<file path="src/rtl/adr_pkg.sv">
// Shared types and constants for the pipelined load/store address generator.
// Entry layout gains a bnd bit when ADR_BOUND_CHK_EN is defined.
package adr_pkg;

  localparam int ADDR_W_DEF = 16;
  localparam int TAG_W_DEF  = 4;

  localparam logic ADR_LD = 1'b0;
  localparam logic ADR_ST = 1'b1;

  // Queue entry at default widths; the top packs fields in this same order.
  typedef struct packed {
    logic [ADDR_W_DEF-1:0] addr;
    logic                  ovf;
    logic                  st;
    logic [TAG_W_DEF-1:0]  tag;
`ifdef ADR_BOUND_CHK_EN
    logic                  bnd;
`endif
  } adr_entry_t;

endpackage

</file>
<file path="src/rtl/adr_fifo.sv">
// Generic DEPTH-entry register FIFO with push/pop/flush and occupancy count.
// Storage is not reset; the head output is forced to 0 while empty.
module adr_fifo #(
  parameter int WIDTH = 8,
  parameter int DEPTH = 2
) (
  input  logic                     clk,
  input  logic                     rst,
  input  logic                     flush,
  input  logic                     push,
  input  logic                     pop,
  input  logic [WIDTH-1:0]         din,
  output logic [WIDTH-1:0]         dout,
  output logic [$clog2(DEPTH):0]   count,
  output logic                     full,
  output logic                     empty
);

  localparam int PW = $clog2(DEPTH);
  localparam int CW = PW + 1;

  logic [WIDTH-1:0] mem [DEPTH];
  logic [PW-1:0]    wr_ptr;
  logic [PW-1:0]    rd_ptr;
  logic             do_push;
  logic             do_pop;

  assign full    = (count == CW'(DEPTH));
  assign empty   = (count == '0);
  assign do_push = push & ~full & ~flush;
  assign do_pop  = pop & ~empty & ~flush;
  assign dout    = empty ? '0 : mem[rd_ptr];

  always_ff @(posedge clk) begin
    if (do_push) mem[wr_ptr] <= din;
  end

  // Power-of-two depth lets the pointers wrap naturally.
  always_ff @(posedge clk or posedge rst) begin
    if (rst) begin
      wr_ptr <= '0;
      rd_ptr <= '0;
      count  <= '0;
    end else if (flush) begin
      wr_ptr <= '0;
      rd_ptr <= '0;
      count  <= '0;
    end else begin
      if (do_push) wr_ptr <= wr_ptr + PW'(1);
      if (do_pop)  rd_ptr <= rd_ptr + PW'(1);
      case ({do_push, do_pop})
        2'b10:   count <= count + CW'(1);
        2'b01:   count <= count - CW'(1);
        default: count <= count;
      endcase
    end
  end

endmodule

</file>
<file path="src/rtl/adr_gen_pipe.sv">
// Pipelined effective-address generator: add + overflow on the input side, results
// queued in order for the memory stage. ADR_BOUND_CHK_EN adds the out_bnd limit flag.
module adr_gen_pipe
  import adr_pkg::*;
#(
  parameter int                 ADDR_W     = ADDR_W_DEF,
  parameter int                 TAG_W      = TAG_W_DEF,
  parameter int                 DEPTH      = 2,
  parameter logic [ADDR_W-1:0]  ADDR_LIMIT = '1
) (
  input  logic                     clk,
  input  logic                     rst,
  input  logic                     flush,
  input  logic                     in_vld,
  output logic                     in_rdy,
  input  logic [ADDR_W-1:0]        in_op1,
  input  logic [ADDR_W-1:0]        in_op2,
  input  logic                     in_st,
  input  logic [TAG_W-1:0]         in_tag,
  output logic                     out_vld,
  input  logic                     out_rdy,
  output logic [ADDR_W-1:0]        out_addr,
  output logic                     out_st,
  output logic [TAG_W-1:0]         out_tag,
  output logic                     out_ovf,
`ifdef ADR_BOUND_CHK_EN
  output logic                     out_bnd,
`endif
  output logic [$clog2(DEPTH):0]   count
);

`ifdef ADR_BOUND_CHK_EN
  localparam int EW = ADDR_W + 2 + TAG_W + 1;
`else
  localparam int EW = ADDR_W + 2 + TAG_W;
`endif

  logic [ADDR_W:0] sum;
  logic [EW-1:0]   din;
  logic [EW-1:0]   dout;
  logic            full;
  logic            empty;
  logic            push;
  logic            pop;

  assign sum = {1'b0, in_op1} + {1'b0, in_op2};

`ifdef ADR_BOUND_CHK_EN
  logic bnd;
  assign bnd = sum[ADDR_W] | (sum[ADDR_W-1:0] > ADDR_LIMIT);
  assign din = {sum[ADDR_W-1:0], sum[ADDR_W], in_st, in_tag, bnd};
  assign {out_addr, out_ovf, out_st, out_tag, out_bnd} = dout;
`else
  logic unused_limit;
  assign unused_limit = ^ADDR_LIMIT;
  assign din = {sum[ADDR_W-1:0], sum[ADDR_W], in_st, in_tag};
  assign {out_addr, out_ovf, out_st, out_tag} = dout;
`endif

  // in_rdy depends only on registered occupancy, never on out_rdy.
  assign in_rdy  = ~full & ~rst;
  assign out_vld = ~empty;
  assign push    = in_vld & in_rdy;
  assign pop     = out_vld & out_rdy;

  adr_fifo #(
    .WIDTH (EW),
    .DEPTH (DEPTH)
  ) u_fifo (
    .clk   (clk),
    .rst   (rst),
    .flush (flush),
    .push  (push),
    .pop   (pop),
    .din   (din),
    .dout  (dout),
    .count (count),
    .full  (full),
    .empty (empty)
  );

endmodule

</file>
<file path="config.mk">
export PLATFORM = asap7
export DESIGN_NAME = adr_gen_pipe
export DESIGN_NICKNAME = d
export VERILOG_FILES = /design/src/rtl/adr_pkg.sv /design/src/rtl/adr_fifo.sv /design/src/rtl/adr_gen_pipe.sv
export SDC_FILE = /design/constraint.sdc
export NUM_CORES = 1
export LEC_CHECK = 0
export ABC_AREA = 0
export BUFFER_PORTS_ARGS = -buffer_cell BUFx2_ASAP7_75t_R
export CORE_MARGIN = 1.5
export CORE_UTILIZATION = 23
export CORNER = BC
export DETAILED_ROUTE_END_ITERATION = 10
export HOLD_SLACK_MARGIN = 8.0
export PLACE_DENSITY_LB_ADDON = 0.08
export SLEW_MARGIN = 20
export SYNTH_ARGS = -nofsm -noshare
export SYNTH_HDL_FRONTEND = slang
export SYNTH_SLANG_ARGS = --single-unit
export TNS_END_PERCENT = 1
</file>
<file path="constraint.sdc">
# times in ps, capacitances in fF
create_clock -name clk -period 187 [get_ports clk]
set_input_delay 0 -clock clk [delete_from_list [all_inputs] [get_ports clk]]
set_output_delay 0 -clock clk [all_outputs]
set_load 5 [all_outputs]
</file>
Word level (Yosys, flattened, before mapping)
Memories as Yosys holds them, arrays and structs flattened.
Cells that the tools add are included.
Widths: inputs -> output; s select.
{"block": "totals", "n_memories": 1, "regBits": 4, "wordCells": 36, "input_bits": 42, "output_inout_bits": 26, "ram_bits": 44}
{"name": "u_fifo.mem", "depth": 2, "word_bits": 22, "rd": 1, "rd_ports_with_merged_regs": 0, "wr": 1, "line_no": "adr_fifo.sv:22", "text": "logic [WIDTH-1:0] mem [DEPTH];"}
{"block": "op_classes", "mux": 9, "add_sub_neg": 5, "eq_ne": 3, "n_reduce_logical": 4, "bitwise": 11}
{"op": "$mux 22", "n": 1}
{"op": "$add 16x16->17", "n": 1}
{"op": "$and 1x1->1", "n": 7}
{"op": "$mux 1", "n": 6}
{"op": "$eq 2x2->1 const B", "n": 2}
{"op": "$not 1->1", "n": 4}
{"op": "$pmux 2 s2", "n": 1}
{"op": "$reduce_bool 2->1", "n": 2}
{"op": "$reduce_bool 3->1", "n": 1}
{"op": "$add 1x1->1 const B", "n": 2}
{"op": "$add 2x1->2 const B", "n": 1}
{"op": "$eq 2x1->1 const B", "n": 1}
{"op": "$logic_not 2->1", "n": 1}
{"op": "$mux 2", "n": 1}
{"op": "$sub 2x1->2 const B", "n": 1}

Longest topological paths before layout
Gate-level depths: netlist (run 1).
{"block": "logic_depth", "word_depth": 9, "mapped_depth": 8, "mapped_depth_nobuf": 8}

Hierarchy
A second synthesis (run 1) with hierarchy kept.
{"block": "unflattened", "hier_cells": 398, "area_unflattened_um2": 48.653}
{"module": "adr_fifo", "seq_area_each_um2": 14.347, "instances": 1, "cells_per_inst": 274, "area_per_inst_um2": 34.423}
{"module": "adr_gen_pipe", "seq_area_each_um2": 0.000, "instances": 1, "cells_per_inst": 124, "area_per_inst_um2": 14.230}

Worst setup path after synthesis (run 1)
OpenSTA, ideal clock, no wires.
{"block": "synth_timing", "path_kind": "reg-to-reg", "startpoint": "register u_fifo.count[0]", "endpoint": "memory u_fifo.mem[1][20] in the netlist's numbering", "n_path_buf": 1, "path_stages_with_launch": 8, "t_required_ps": 176.9, "setup_slack_ps": -20.9, "arrival_time_ps": 197.8, "path_cell_list": "DFFASRHQNx1 > INVx3 > OA211x2 > INVx2 > OR3x1 > BUFx2 > OR4x1 > OA211x2"}
{"block": "synth_between", "elab_chain_cells": 8}
{"item": "from (decl)", "line_no": "adr_fifo.sv:14", "text": "output logic [$clog2(DEPTH):0] count,"}
{"item": "from (signal assigned)", "line_no": "adr_fifo.sv:52", "text": "2'b10: count <= count + CW'(1);"}
{"item": "from (signal assigned)", "line_no": "adr_fifo.sv:53", "text": "2'b01: count <= count - CW'(1);"}
{"item": "from (signal assigned)", "line_no": "adr_fifo.sv:54", "text": "default: count <= count;"}
{"item": "$eq 2x2->1 *", "line_no": "adr_fifo.sv:28", "text": "assign full = (count == CW'(DEPTH));"}
{"item": "$not 1->1 *", "line_no": "adr_fifo.sv:30, adr_gen_pipe.sv:61"}
{"item": "$and 1x1->1", "line_no": "adr_gen_pipe.sv:61", "text": "assign in_rdy = ~full & ~rst;"}
{"item": "$and 1x1->1", "line_no": "adr_gen_pipe.sv:63", "text": "assign push = in_vld & in_rdy;"}
{"item": "$and 1x1->1 * (2 in a row)", "line_no": "adr_fifo.sv:30", "text": "assign do_push = push & ~full & ~flush;"}
{"item": "$mux 1 *", "line_no": "adr_fifo.sv:35", "text": "if (do_push) mem[wr_ptr] <= din;"}
{"item": "$mux 1 (implied by the code) *", "line_no": "adr_fifo.sv:35"}
{"item": "to (decl)", "line_no": "adr_fifo.sv:22"}
Mark *: on every way between the ends. The rest lies on a longest branch, timed or not.

Worst setup path in the final report (run 1)
{"block": "layout_timing", "startpoint": "register u_fifo.count[0]", "endpoint": "memory u_fifo.mem[0][20] in the netlist's numbering"}
The elaborated chain is that of the path after synthesis.

==> impl_results.md, run 1 <==
* Status: finished, final reports clean
* Critical Path Stages at 8
* Syn Inst Count at 375
* Critical R2R Launch: u_fifo.count[0]$_DFFE_PP0P_
* FILL cells at about 990
* DRT Pass-1 Iters at 3
* Max-slew violations at 0
* Clk_skew at 1.80 ps
* WP data arrival at 223 ps
* Critical-path top delay cell: DFFASRHQNx1
* Largest net degree at the start of global routing at 46
* Gate power share at a little under half
* Worst Setup SP: u_fifo.count[0]$_DFFE_PP0P_
* Maximum root-to-sink buffer count at 2
* Root Driver: BUFx4
* Vias in the first global route at 3,638
* Final Util at 31.7%
* Sw frac at 32.1%
* # rows at 52
* Crit path largest cell delay at about 45 ps
* Most used DFF post-synth: DFFHQNx1
* GPL Wtd Cong at 0.522
* Data required, critical path at 225 ps
* CTS clk-pin slew, worst paths at 22 ps
* Port Buffers at 67
* Drt wl/cell at 1.83 um
* CTS sink cnt at 48
* Static Leak at 43.0 nW
* Post-synth ARST share at 8.33%
* First-pass GRT wire length at 1780 um
* Critical path, cell by cell: BUFx3, INVx3, OA211x2, INVx2, OR3x2, BUFx3, NAND2x1, OA211x2
* Seq pwr share at between 30% and 40%
* CP Class: register to register
* Mapped cell area at 47.8 um^2
* Pre-CTS setup slack at -1.87 ps
* DRT iter0 DRCs at between 80 and 90
* CP Capture Type: register
* Share of layout cells above drive strength 1 at 61.4%
* Startpoint types: register
* CTS tree: built
* Relative slew slack at 83.8%
* Die Area at between 300 and 400 um^2
* Worst-margin pin slew at 51.8 ps
* DR WL M4 at around 60 um
* Seq/Total Area, Yosys at a little under a third
* Routed Antenna Nets at 0
* DIE HEIGHT at 17.4 um
* Post-synthesis compound-gate area fraction at between 20% and 30%
* Largest family of logic cells by synthesized area: compound AO/OA/AOI/OAI gates
* Cell Int Power at 0.00119 W
* Worst Setup EP: u_fifo.mem[0][20]$_DFFE_PP_
* Total gr overflow at 0
* CP bufs+invs at 4
* HPWL after DPL at 838 um
* Sum Neg Setup Slack at 0 ps
* Final hold violations at 0
* Layout area overhead at 33.8%
* Max Cap Viol at 0
* Depth of the CTS H-tree at 2
* Maximum VDD drop at 0.00678 V
* FMAX at roughly 5.4 GHz
* Worst skew pair latency at 43 ps
* Post-layout min period at 186 ps
* Distinct cells, synth at 35
* Worst hold slack at between 9 and 10 ps
* Final nets at roughly 570
* Global Route Usage Sum at 4.56%
* Number of buffers created by CTS at 5
* Hold Path Class: primary input to register
* Wire length on M2 at between 500 and 600 um
* Final worst setup slack at 1.42 ps
* Power density over the cells at 27,400 mW/mm^2
* Simple-gate area share of the yosys netlist at roughly a quarter
* R2r setup slk at 1 ps
* Core area at between 200 and 250 um^2
* Vias per std cell at 5.88
* Number of diodes at 0
* Top delay family on crit path: buffers and inverters
* I/O pin count at 68
* Synthesized area per cell at 0.127 um^2
* # DRC at 0
* Initial Util at 23.7%
* Via count at between 3k and 4k
* Die W at ~17 um
* Synthesized flop and latch total at 48
* Final wirelength at 1150 um
* Non-Filler Instances at 627
* Switching pwr at 0.000564 W
* Crit-path max FO at 5
* Post-synthesis xor/xnor area fraction at 9.73%
* Adder-cell share of the synthesized area at 4.55%
* RSZ-0062 raised after global routing: yes
* Power share of the clock group at ~16%
* Synth warnings at 1
* Setup violations, final at 0
* M3 WL at about 540 um
* Fin crit share at roughly 99%
* FF-to-FF path depth at 8
* Post-Place Cells at between 500 and 600
* Reg2reg end: u_fifo.mem[0][20]$_DFFE_PP_
## metal layers
layer  part of all wire (%)  track usage [%]
M2                       45             10.5
M3                       47             8.99
M4                      5.2             1.26
M5                      3.1             1.41
M6                        0                0
M7                        0                0
## worst register-to-register path, stage delays in order (launching register included)
cell and delay [ps]:
DFFASRHQNx1 45, BUFx3 17, INVx3 5, OA211x2 24
INVx2 9, OR3x2 32, BUFx3 21, NAND2x1 8
OA211x2 20
## power by group through the flow
stage	logic, W	clock network, W	registers (W)
final	0.000820	0.000286	0.000648
after global routing	0.000861	0.000302	0.000655
after CTS	0.000796	0.000294	0.000648
after detailed placement	0.000737	0	0.000665
after global placement	0.000736	0	0.000665
after floorplan	0.000596	0	0.000660
## worst min path at each step
stage | from | endpoint | slack [ps] | depth (start not counted)
4_1_cts | in_op2[4] | u_fifo.mem[1][10]$_DFFE_PP_ | 9 | 4
3_3_place_gp | rst | u_fifo.rd_ptr$_DFFE_PP0P_ | 10 | 2
6_report | in_op2[4] | u_fifo.mem[1][10]$_DFFE_PP_ | 9 | 4
2_1_floorplan | rst | u_fifo.count[0]$_DFFE_PP0P_ | -10 | 1
5_1_grt | in_op2[4] | u_fifo.mem[1][10]$_DFFE_PP_ | 9 | 4
3_5_place_dp | rst | u_fifo.rd_ptr$_DFFE_PP0P_ | 10 | 2
## through the flow
stage,cell area (um^2),total power [W]
2_1_floorplan,48.0,0.00126
3_3_place_gp,56.4,0.00140
3_5_place_dp,56.4,0.00140
4_1_cts,62.8,0.00174
5_1_grt,63.9,0.00182
6_report,63.9,0.00175
## synthesized netlist by cell type, types with 4 or more instances
| master | n | area (um^2) |
|---|---|---|
| INVx1 | 31 | 1.36 |
| AND2x2 | 36 | 3.15 |
| OA211x2 | 29 | 3.38 |
| BUFx2 | 13 | 0.948 |
| AOI21x1 | 7 | 0.816 |
| AND4x1 | 5 | 0.510 |
| NOR2x1 | 15 | 1.31 |
| OR3x1 | 4 | 0.350 |
| XNOR2x2 | 10 | 1.60 |
| AO221x1 | 6 | 0.875 |
| AND3x1 | 9 | 0.787 |
| XOR2x2 | 19 | 3.05 |
| OR2x2 | 13 | 1.14 |
| DFFHQNx1 | 44 | 12.8 |
| NAND2x1 | 41 | 3.59 |
| MAJx2 | 15 | 1.97 |
| DFFASRHQNx1 | 4 | 1.52 |
| BUFx3 | 6 | 0.525 |
| AO21x1 | 27 | 2.36 |
| OA21x2 | 16 | 1.63 |
## placed cells by master, fill, tap and decap left out, drive strengths merged
| cell | synthesis | layout |
|---|---|---|
| AO32 | 1 | 1 |
| AOI22 | 2 | 2 |
| AO211 | 3 | 3 |
| NAND2 | 41 | 41 |
| OA211 | 29 | 29 |
| AND3 | 9 | 9 |
| AND4 | 5 | 5 |
| OA222 | 1 | 1 |
| AND2 | 36 | 36 |
| OR4 | 2 | 2 |
| NOR2 | 15 | 15 |
| MAJ | 15 | 15 |
| DFFHQN | 44 | 44 |
| AOI221 | 2 | 2 |
| OA21 | 16 | 16 |
| OAI21 | 1 | 1 |
| AO21 | 27 | 27 |
| BUF | 19 | 164 |
| DFFASRHQN | 4 | 4 |
| TIEHI | 1 | 4 |
| XNOR2 | 10 | 10 |
| AOI21 | 7 | 7 |
| FA | 1 | 1 |
| AO221 | 6 | 6 |
| NOR3 | 1 | 1 |
| OA31 | 3 | 3 |
| AO31 | 3 | 3 |
| OR3 | 4 | 4 |
| OR2 | 14 | 14 |
| INV | 34 | 34 |
| XOR2 | 19 | 19 |
## final cells by class
type | count | area, um^2 | area share (%)
Multi-Input combinational cell | 273 | 30.5 | 47.8
Tie cell | 4 | 0.175 | 0.274
Inverter | 34 | 1.55 | 2.42
Clock buffer | 8 | 1.14 | 1.78
Timing Repair Buffer | 156 | 13.2 | 20.6
Tap cell | 104 | 3.03 | 4.74
Sequential cell | 48 | 14.3 | 22.4
## sequential cells by signal, indices dropped and copies added (netlist names)
| name | count |
|---|---|
| u_fifo.count | 2 |
| u_fifo.mem | 44 |
| u_fifo.rd_ptr | 1 |
| u_fifo.wr_ptr | 1 |
## kinds of logic after synthesis
| logic type | Yosys count |
|---|---|
| simple gates | 127 |
| compound gates | 101 |
| buf+inv | 53 |
| flops | 48 |
| xor+xnor | 29 |
| fa+ha+maj | 16 |
| other cells | 1 |
## repair_timing
action,in CTS,in global routing
gates resized for setup,14,41
hold endpoints to repair,40,0
pin swaps,1,1
setup buffers,1,1
endpoints found under the setup margin,22,46
hold buffers,63,0
gates cloned,3,2
No activity file was read; power rests on OpenSTA's default activity.
==> inputs of run 2 (changes only) <==
Settings changed: CELL_PAD_IN_SITES_DETAIL_PLACEMENT from default to 0, CELL_PAD_IN_SITES_GLOBAL_PLACEMENT from default to 1.
==> impl_results.md, run 2 (synthesis results as in run 1) <==
* Final instance area at around 64 um^2
* Largest register FFs at 44
* Max Cap Viol at 0
* I/O pin count at 68
* Final wirelength at roughly 1200 um
* CP Capture Type: register
* Share of layout cells above drive strength 1 at 60.7%
* Crit-path max FO at 7
* WP data arrival at around 230 ps
* Maximum root-to-sink buffer count at 2
* Via count at 3,695
* Vias in the first global route at between 3k and 4k
* Wire length on M2 at 524 um
* CP Class: register to register
* Drt wl/cell at between 1.5 and 2 um
* Core area at 202 um^2
* Crit path largest cell delay at 45 ps
* Worst skew pair latency at 44 ps
* Vias per std cell at slightly below 6
* Total gr overflow at 0
* DR WL M4 at 48 um
* Sw frac at about a third
* # rows at between 50 and 60
* Critical-path top delay cell: DFFASRHQNx1
* Worst Setup SP: u_fifo.count[0]$_DFFE_PP0P_
* # DRC at 0
* Setup violations, final at 10
* Global Route Usage Sum at ~4.6%
* RSZ-0062 raised after global routing: yes
* DRT iter0 DRCs at 88
* Final Util at roughly a third
* Status: finished, violations left
* Depth of the CTS H-tree at 2
* Top delay family on crit path: buffers and inverters
* GPL Wtd Cong at between 0.5 and 0.6
* Top Layer Used: M5
* Power share of the clock group at between 10% and 20%
* Most frequent cells in the layout: 105 x BUFx2, 44 x DFFHQNx1, 40 x NAND2x1, 36 x AND2x2, 31 x INVx1
* Root Driver: BUFx4
* FILL cells at between 900 and 1k
* Sum Neg Setup Slack at -17.7 ps
* First-pass GRT wire length at about 1800 um
* Seq pwr share at 36.1%
* Final hold violations at 0
* Post-layout min period at ~190 ps
* Hold path start: flush
* Relative slew slack at 82.5%
* DRT Pass-1 Iters at 3
* Regs by FF count: u_fifo.mem x44, u_fifo.count x2
* CTS tree: built
* Number of buffers created by CTS at 5
* FMAX at 5.27 GHz
* Final nets at 563
* Gate power share at between 40% and 50%
* Die W at 17.4 um
* Fin crit share at 102%
* Routed Antenna Nets at 0
* Hold Path Class: primary input to register
* Pre-CTS setup slack at -0.406 ps
* Leading cell type in the layout, fill and taps excluded: BUFx2
* Most flops, register: u_fifo.mem
* Cell Int Power at 0.00122 W
* Data required, critical path at 224 ps
* Startpoint types: register
* Power density over the cells at approximately 28,000 mW/mm^2
* Layout area overhead at 34.6%
* Critical path, cell by cell: BUFx3, INVx3, OA211x2, INVx2, OR3x2, BUFx6f, NAND2x1, OA21x2
* Static Leak at around 44 nW
* DIE HEIGHT at 17.4 um
* HPWL after DPL at 864 um
* Maximum VDD drop at 0.00665 V
* M3 WL at 549 um
* Die Area at 303 um^2
* Number of diodes at 0
* Cell area after placement at between 50 and 60 um^2
* CP bufs+invs at 4
* Max-slew violations at 0
* CTS sink cnt at between 40 and 50
* Failing checks: negative setup slack
* Switching pwr at 0.000573 W
* Initial Util at between 20% and 30%
* Worst-margin pin slew at 55.8 ps
* Final worst setup slack at -2.88 ps
* Clk_skew at 2.93 ps
* Critical R2R Launch: u_fifo.count[0]$_DFFE_PP0P_
* Port Buffers at 67
* CTS clk-pin slew, worst paths at 23 ps
* Largest net degree at the start of global routing at 46
==> run 2: layer usage <==
layer  track usage, %  vias up
M4               1.04       34
M7                  0        -
M2               10.5     1989
M5               1.47        0
M6                  0        0
M1                  -     1559
M3               9.41      113
==> run 2: path summary, 6_finish.rpt <==
path                                               endpoint  slack (ps)  depth (start not counted)
worst max-delay path             u_fifo.mem[0][6]$_DFFE_PP_          -3                          8
worst min-delay path             u_fifo.mem[1][5]$_DFFE_PP_           8                          5
worst max register to register   u_fifo.mem[0][6]$_DFFE_PP_          -3                          8
worst min register to register   u_fifo.mem[1][5]$_DFFE_PP_          36                          1
max in group asynchronous         u_fifo.wr_ptr$_DFFE_PP0P_         154                          7
min in group asynchronous       u_fifo.count[0]$_DFFE_PP0P_          17                          7
==> run 2: timing repair <==
item | 4_1_cts | 5_1_grt
setup buffers | 2 | 3
endpoints found under the setup margin | 22 | 41
pin swaps | 1 | 2
hold buffers | 60 | 0
resized for setup | 23 | 42
gates cloned | 3 | 0
endpoints found under the hold margin | 40 | 0
==> run 2: power groups by stage <==
stage	clock (W)	sequential [W]	combinational, W
after floorplan	0	0.000660	0.000596
after global placement	0	0.000665	0.000738
after detailed placement	0	0.000665	0.000738
after CTS	0.000320	0.000649	0.000803
after global routing	0.000328	0.000654	0.000874
final	0.000312	0.000648	0.000833
==> run 2: per-stage QoR <==
| stage | total power [W] | hold WS, ps | cells |
|---|---|---|---|
| 2_1_floorplan | 0.00126 | -10.1 | 378 |
| 3_3_place_gp | 0.00140 | 10.6 | 549 |
| 3_5_place_dp | 0.00140 | 10.6 | 549 |
| 4_1_cts | 0.00177 | 8.40 | 622 |
| 5_1_grt | 0.00186 | 8.35 | 625 |
| 6_report | 0.00179 | 7.97 | 625 |
==> run 2: cell type report <==
cell class / count / area [um^2] / area share, %
inverter: 34 / 1.55 / 2.40
clock buffer: 7 / 1.18 / 1.84
tap: 104 / 3.03 / 4.72
clock inverter: 1 / 0.0729 / 0.113
timing repair buffer: 154 / 13.5 / 21.0
multi-input combinational: 273 / 30.4 / 47.3
tie: 4 / 0.175 / 0.272
sequential: 48 / 14.3 / 22.3
==> run 2: worst register-to-register path, delay by kind of cell (launching register included) <==
| kind | cells | stage delay (ps) |
|---|---|---|
| AOI/OAI and AO/OA | 2 | 40 |
| buffers and inverters | 4 | 51 |
| DFF | 1 | 45 |
| and+or+nand+nor | 2 | 45 |
==> inputs of run 3 (changes only) <==
Settings changed: ABC_AREA 0 to 1.
==> impl_results.md, run 3 <==
* Via count at between 3k and 4k
* Worst-margin pin slew at 48.7 ps
* Layout area overhead at 31.2%
* Die W at 18.3 um
* Post-synth top area share at 23.9%
* Max-slew violations at 0
* Synthesized flop and latch total at 48
* Die Area at 334 um^2
* Yosys top cell by area: DFFHQNx1
* DRT iter0 DRCs at 56
* Worst hold slack at 9.33 ps
* Final worst setup slack at -2.30 ps
* Critical R2R Launch: u_fifo.count[1]$_DFFE_PP0P_
* Hold Path Stages at 5
* Grt peak-use layer: M2
* M2 Track Usage GR at roughly a tenth
* Max Cap Viol at 0
* Vias per std cell at 5.50
* Reg2reg end: u_fifo.mem[0][7]$_DFFE_PP_
* Maximum root-to-sink buffer count at 2
* CP bufs+invs at 4
* Critical Path Stages at 6
* Maximum VDD drop at approximately 0.0076 V
* Setup violations, final at 13
* CP Class: register to output port
* Crit-path most repeated cell: BUFx4f
* Post-layout min period at 189 ps
* Worst skew pair latency at 43 ps
* Crit-path max FO at 7
* RSZ-0062 raised after global routing: yes
* Routed Antenna Nets at 0
* CTS tree: built
* Post-synth top cells: 75 x NAND2x1, 71 x NOR2x1, 48 x INVx1
* GPL Wtd Cong at 0.510
* FMAX at around 5.3 GHz
* Root Driver: BUFx4
* Data required, critical path at 187 ps
* # rows at between 50 and 60
* Critical path, cell by cell: BUFx3, AND2x4, INVx4, BUFx4f, OA211x2, BUFx4f
* Number of diodes at 0
* Distinct cells, synth at 28
* Routing usage on M4 at 0.954%
* FF-to-FF path depth at 7
* Share of layout cells above drive strength 1 at 44.6%
* HPWL after DPL at 1000 um
* Tot Pwr at 0.00219 W
* Static Leak at ~44 nW
* Hold path start: in_op1[11]
* Hold Path Class: primary input to register
* Critical-path top delay cell: DFFASRHQNx1
* M3 Usage GRT at 9.61%
* Largest net degree at the start of global routing at 36
* CTS sink cnt at 48
* Vias in the first global route at between 3k and 4k
* Startpoint types: register
* Most frequent cells in the layout: 118 x BUFx2, 75 x NAND2x1, 71 x NOR2x1, 46 x INVx1
* Initial Util at 23.3%
* Syn Inst Count at 450
* Most used DFF post-synth: DFFHQNx1
* Synth warnings at 1
* DRT Pass-1 Iters at 2
* CTS clk-pin slew, worst paths at 21 ps
* Largest register FFs at 44
* DIE HEIGHT at 18.3 um
* WHS Endpoint: u_fifo.mem[1][17]$_DFFE_PP_
* Global Route Usage Sum at under 10%
* Fin crit share at 101%
* Core area at 230 um^2
* Clk_skew at 2.37 ps
* Total gr overflow at 0
* Seq/Total Area, Yosys at 26.7%
* Failing checks: negative setup slack
* Mapped cell area at around 54 um^2
* Post-synth ARST share at 8.33%
* # DRC at 0
* Count leader, synth: NAND2x1
* Port Buffers at 67
* Final nets at 647
* Power density over the cells at 31,200 mW/mm^2
* Relative slew slack at 84.8%
* Final hold violations at 0
* First-pass GRT wire length at 2000 um
* Number of buffers created by CTS at 5
* Status: finished, violations left
* Crit path largest cell delay at 45 ps
* FILL cells at 1,148
* I/O pin count at 68
* R2r setup slk at 2 ps
* Regs by FF count: u_fifo.mem x44, u_fifo.count x2
* Final wirelength at 1250 um
* WP data arrival at 189 ps
* Top delay family on crit path: buffers and inverters
* CP Capture Type: output port
* Most flops, register: u_fifo.mem
* Area contributors post-synth: DFFHQNx1 24%, NAND2x1 12%, NOR2x1 12%
* Synthesized area per cell at 0.119 um^2
* Drt wl/cell at 1.75 um
* Leading cell type in the layout, fill and taps excluded: BUFx2
* Depth of the CTS H-tree at 2
## run 3: repair_timing
| action | in CTS | in global routing |
|---|---|---|
| resized for setup | 71 | 5 |
| setup buffers | 3 | 2 |
| setup endpoints to repair | 22 | 55 |
| endpoints found under the hold margin | 47 | 0 |
| gates cloned | 1 | 0 |
| hold buffers | 72 | 0 |
| pin swaps | 3 | 2 |
## run 3: worst max path at each step
| stage | startpoint | endpoint | slack (ps) |
|---|---|---|---|
| 3_3_place_gp | u_fifo.count[0]$_DFFE_PP0P_ | u_fifo.mem[1][18]$_DFFE_PP_ | 9 |
| 5_1_grt | u_fifo.count[0]$_DFFE_PP0P_ | out_addr[7] | -9 |
| 3_5_place_dp | u_fifo.count[0]$_DFFE_PP0P_ | u_fifo.mem[0][20]$_DFFE_PP_ | 6 |
| 4_1_cts | u_fifo.count[0]$_DFFE_PP0P_ | out_addr[7] | -7 |
| 6_report | u_fifo.count[0]$_DFFE_PP0P_ | out_addr[1] | -2 |
| 2_1_floorplan | u_fifo.count[0]$_DFFE_PP0P_ | u_fifo.mem[0][7]$_DFFE_PP_ | -17 |
## run 3: per-stage QoR
step / std cells / utilization, % / setup WS, ps / cell area (um^2) / TNS [ps]
2_1_floorplan: 453 / - / -16.6 / 53.9 / -447
3_3_place_gp: 632 / 26.9 / 8.65 / 61.9 / 0
3_5_place_dp: 632 / 26.9 / 5.99 / 61.9 / 0
4_1_cts: 715 / 30.4 / -6.90 / 70.0 / -66.6
5_1_grt: 717 / 30.6 / -9.26 / 70.4 / -184
6_report: 717 / 30.6 / -2.30 / 70.4 / -16.2
## run 3: layout make-up
cell class | instances | area, um^2 | share of cell area (%)
flip-flops and latches | 48 | 14.3 | 20.4
tie cells | 4 | 0.175 | 0.248
well taps | 112 | 3.27 | 4.64
clock inverters | 1 | 0.0729 | 0.104
repair buffers | 159 | 14.0 | 19.8
inverters | 52 | 2.45 | 3.48
clock buffers | 7 | 0.816 | 1.16
multi-input cells | 334 | 35.3 | 50.2
## run 3: kinds of logic after synthesis
kind of cell | count (synthesis) | share of synthesized area, %
XOR/XNOR | 37 | 11.1
other | 1 | 0.0815
AO/OA/AOI/OAI | 120 | 24.5
adder cells (fa/ha/maj) | 2 | 0.625
buffers and inverters | 67 | 7.53
flip-flops | 48 | 26.7
AND/OR/NAND/NOR | 175 | 29.5
## run 3: layer usage
metal | up-vias | routed length (um)
M5 | 0 | 39
M4 | 32 | 45
M3 | 95 | 625
M1 | 1735 | -
M6 | 0 | 0
M7 | - | 0
M2 | 2083 | 542
## run 3: report_power, final
part	switching (W)	internal [W]
Sequential	0.0000878	0.000663
Clock	0.000131	0.000110
Combinational	0.000586	0.000615
Total	0.000805	0.00139
## run 3: worst min-delay path, delay by kind of cell
kind / cells / cell delay (ps)
and+or+nand+nor: 2 / 21
AOI/OAI and AO/OA: 1 / 8
xor gates and xnor gates: 1 / 22
buffers and inverters: 1 / 15
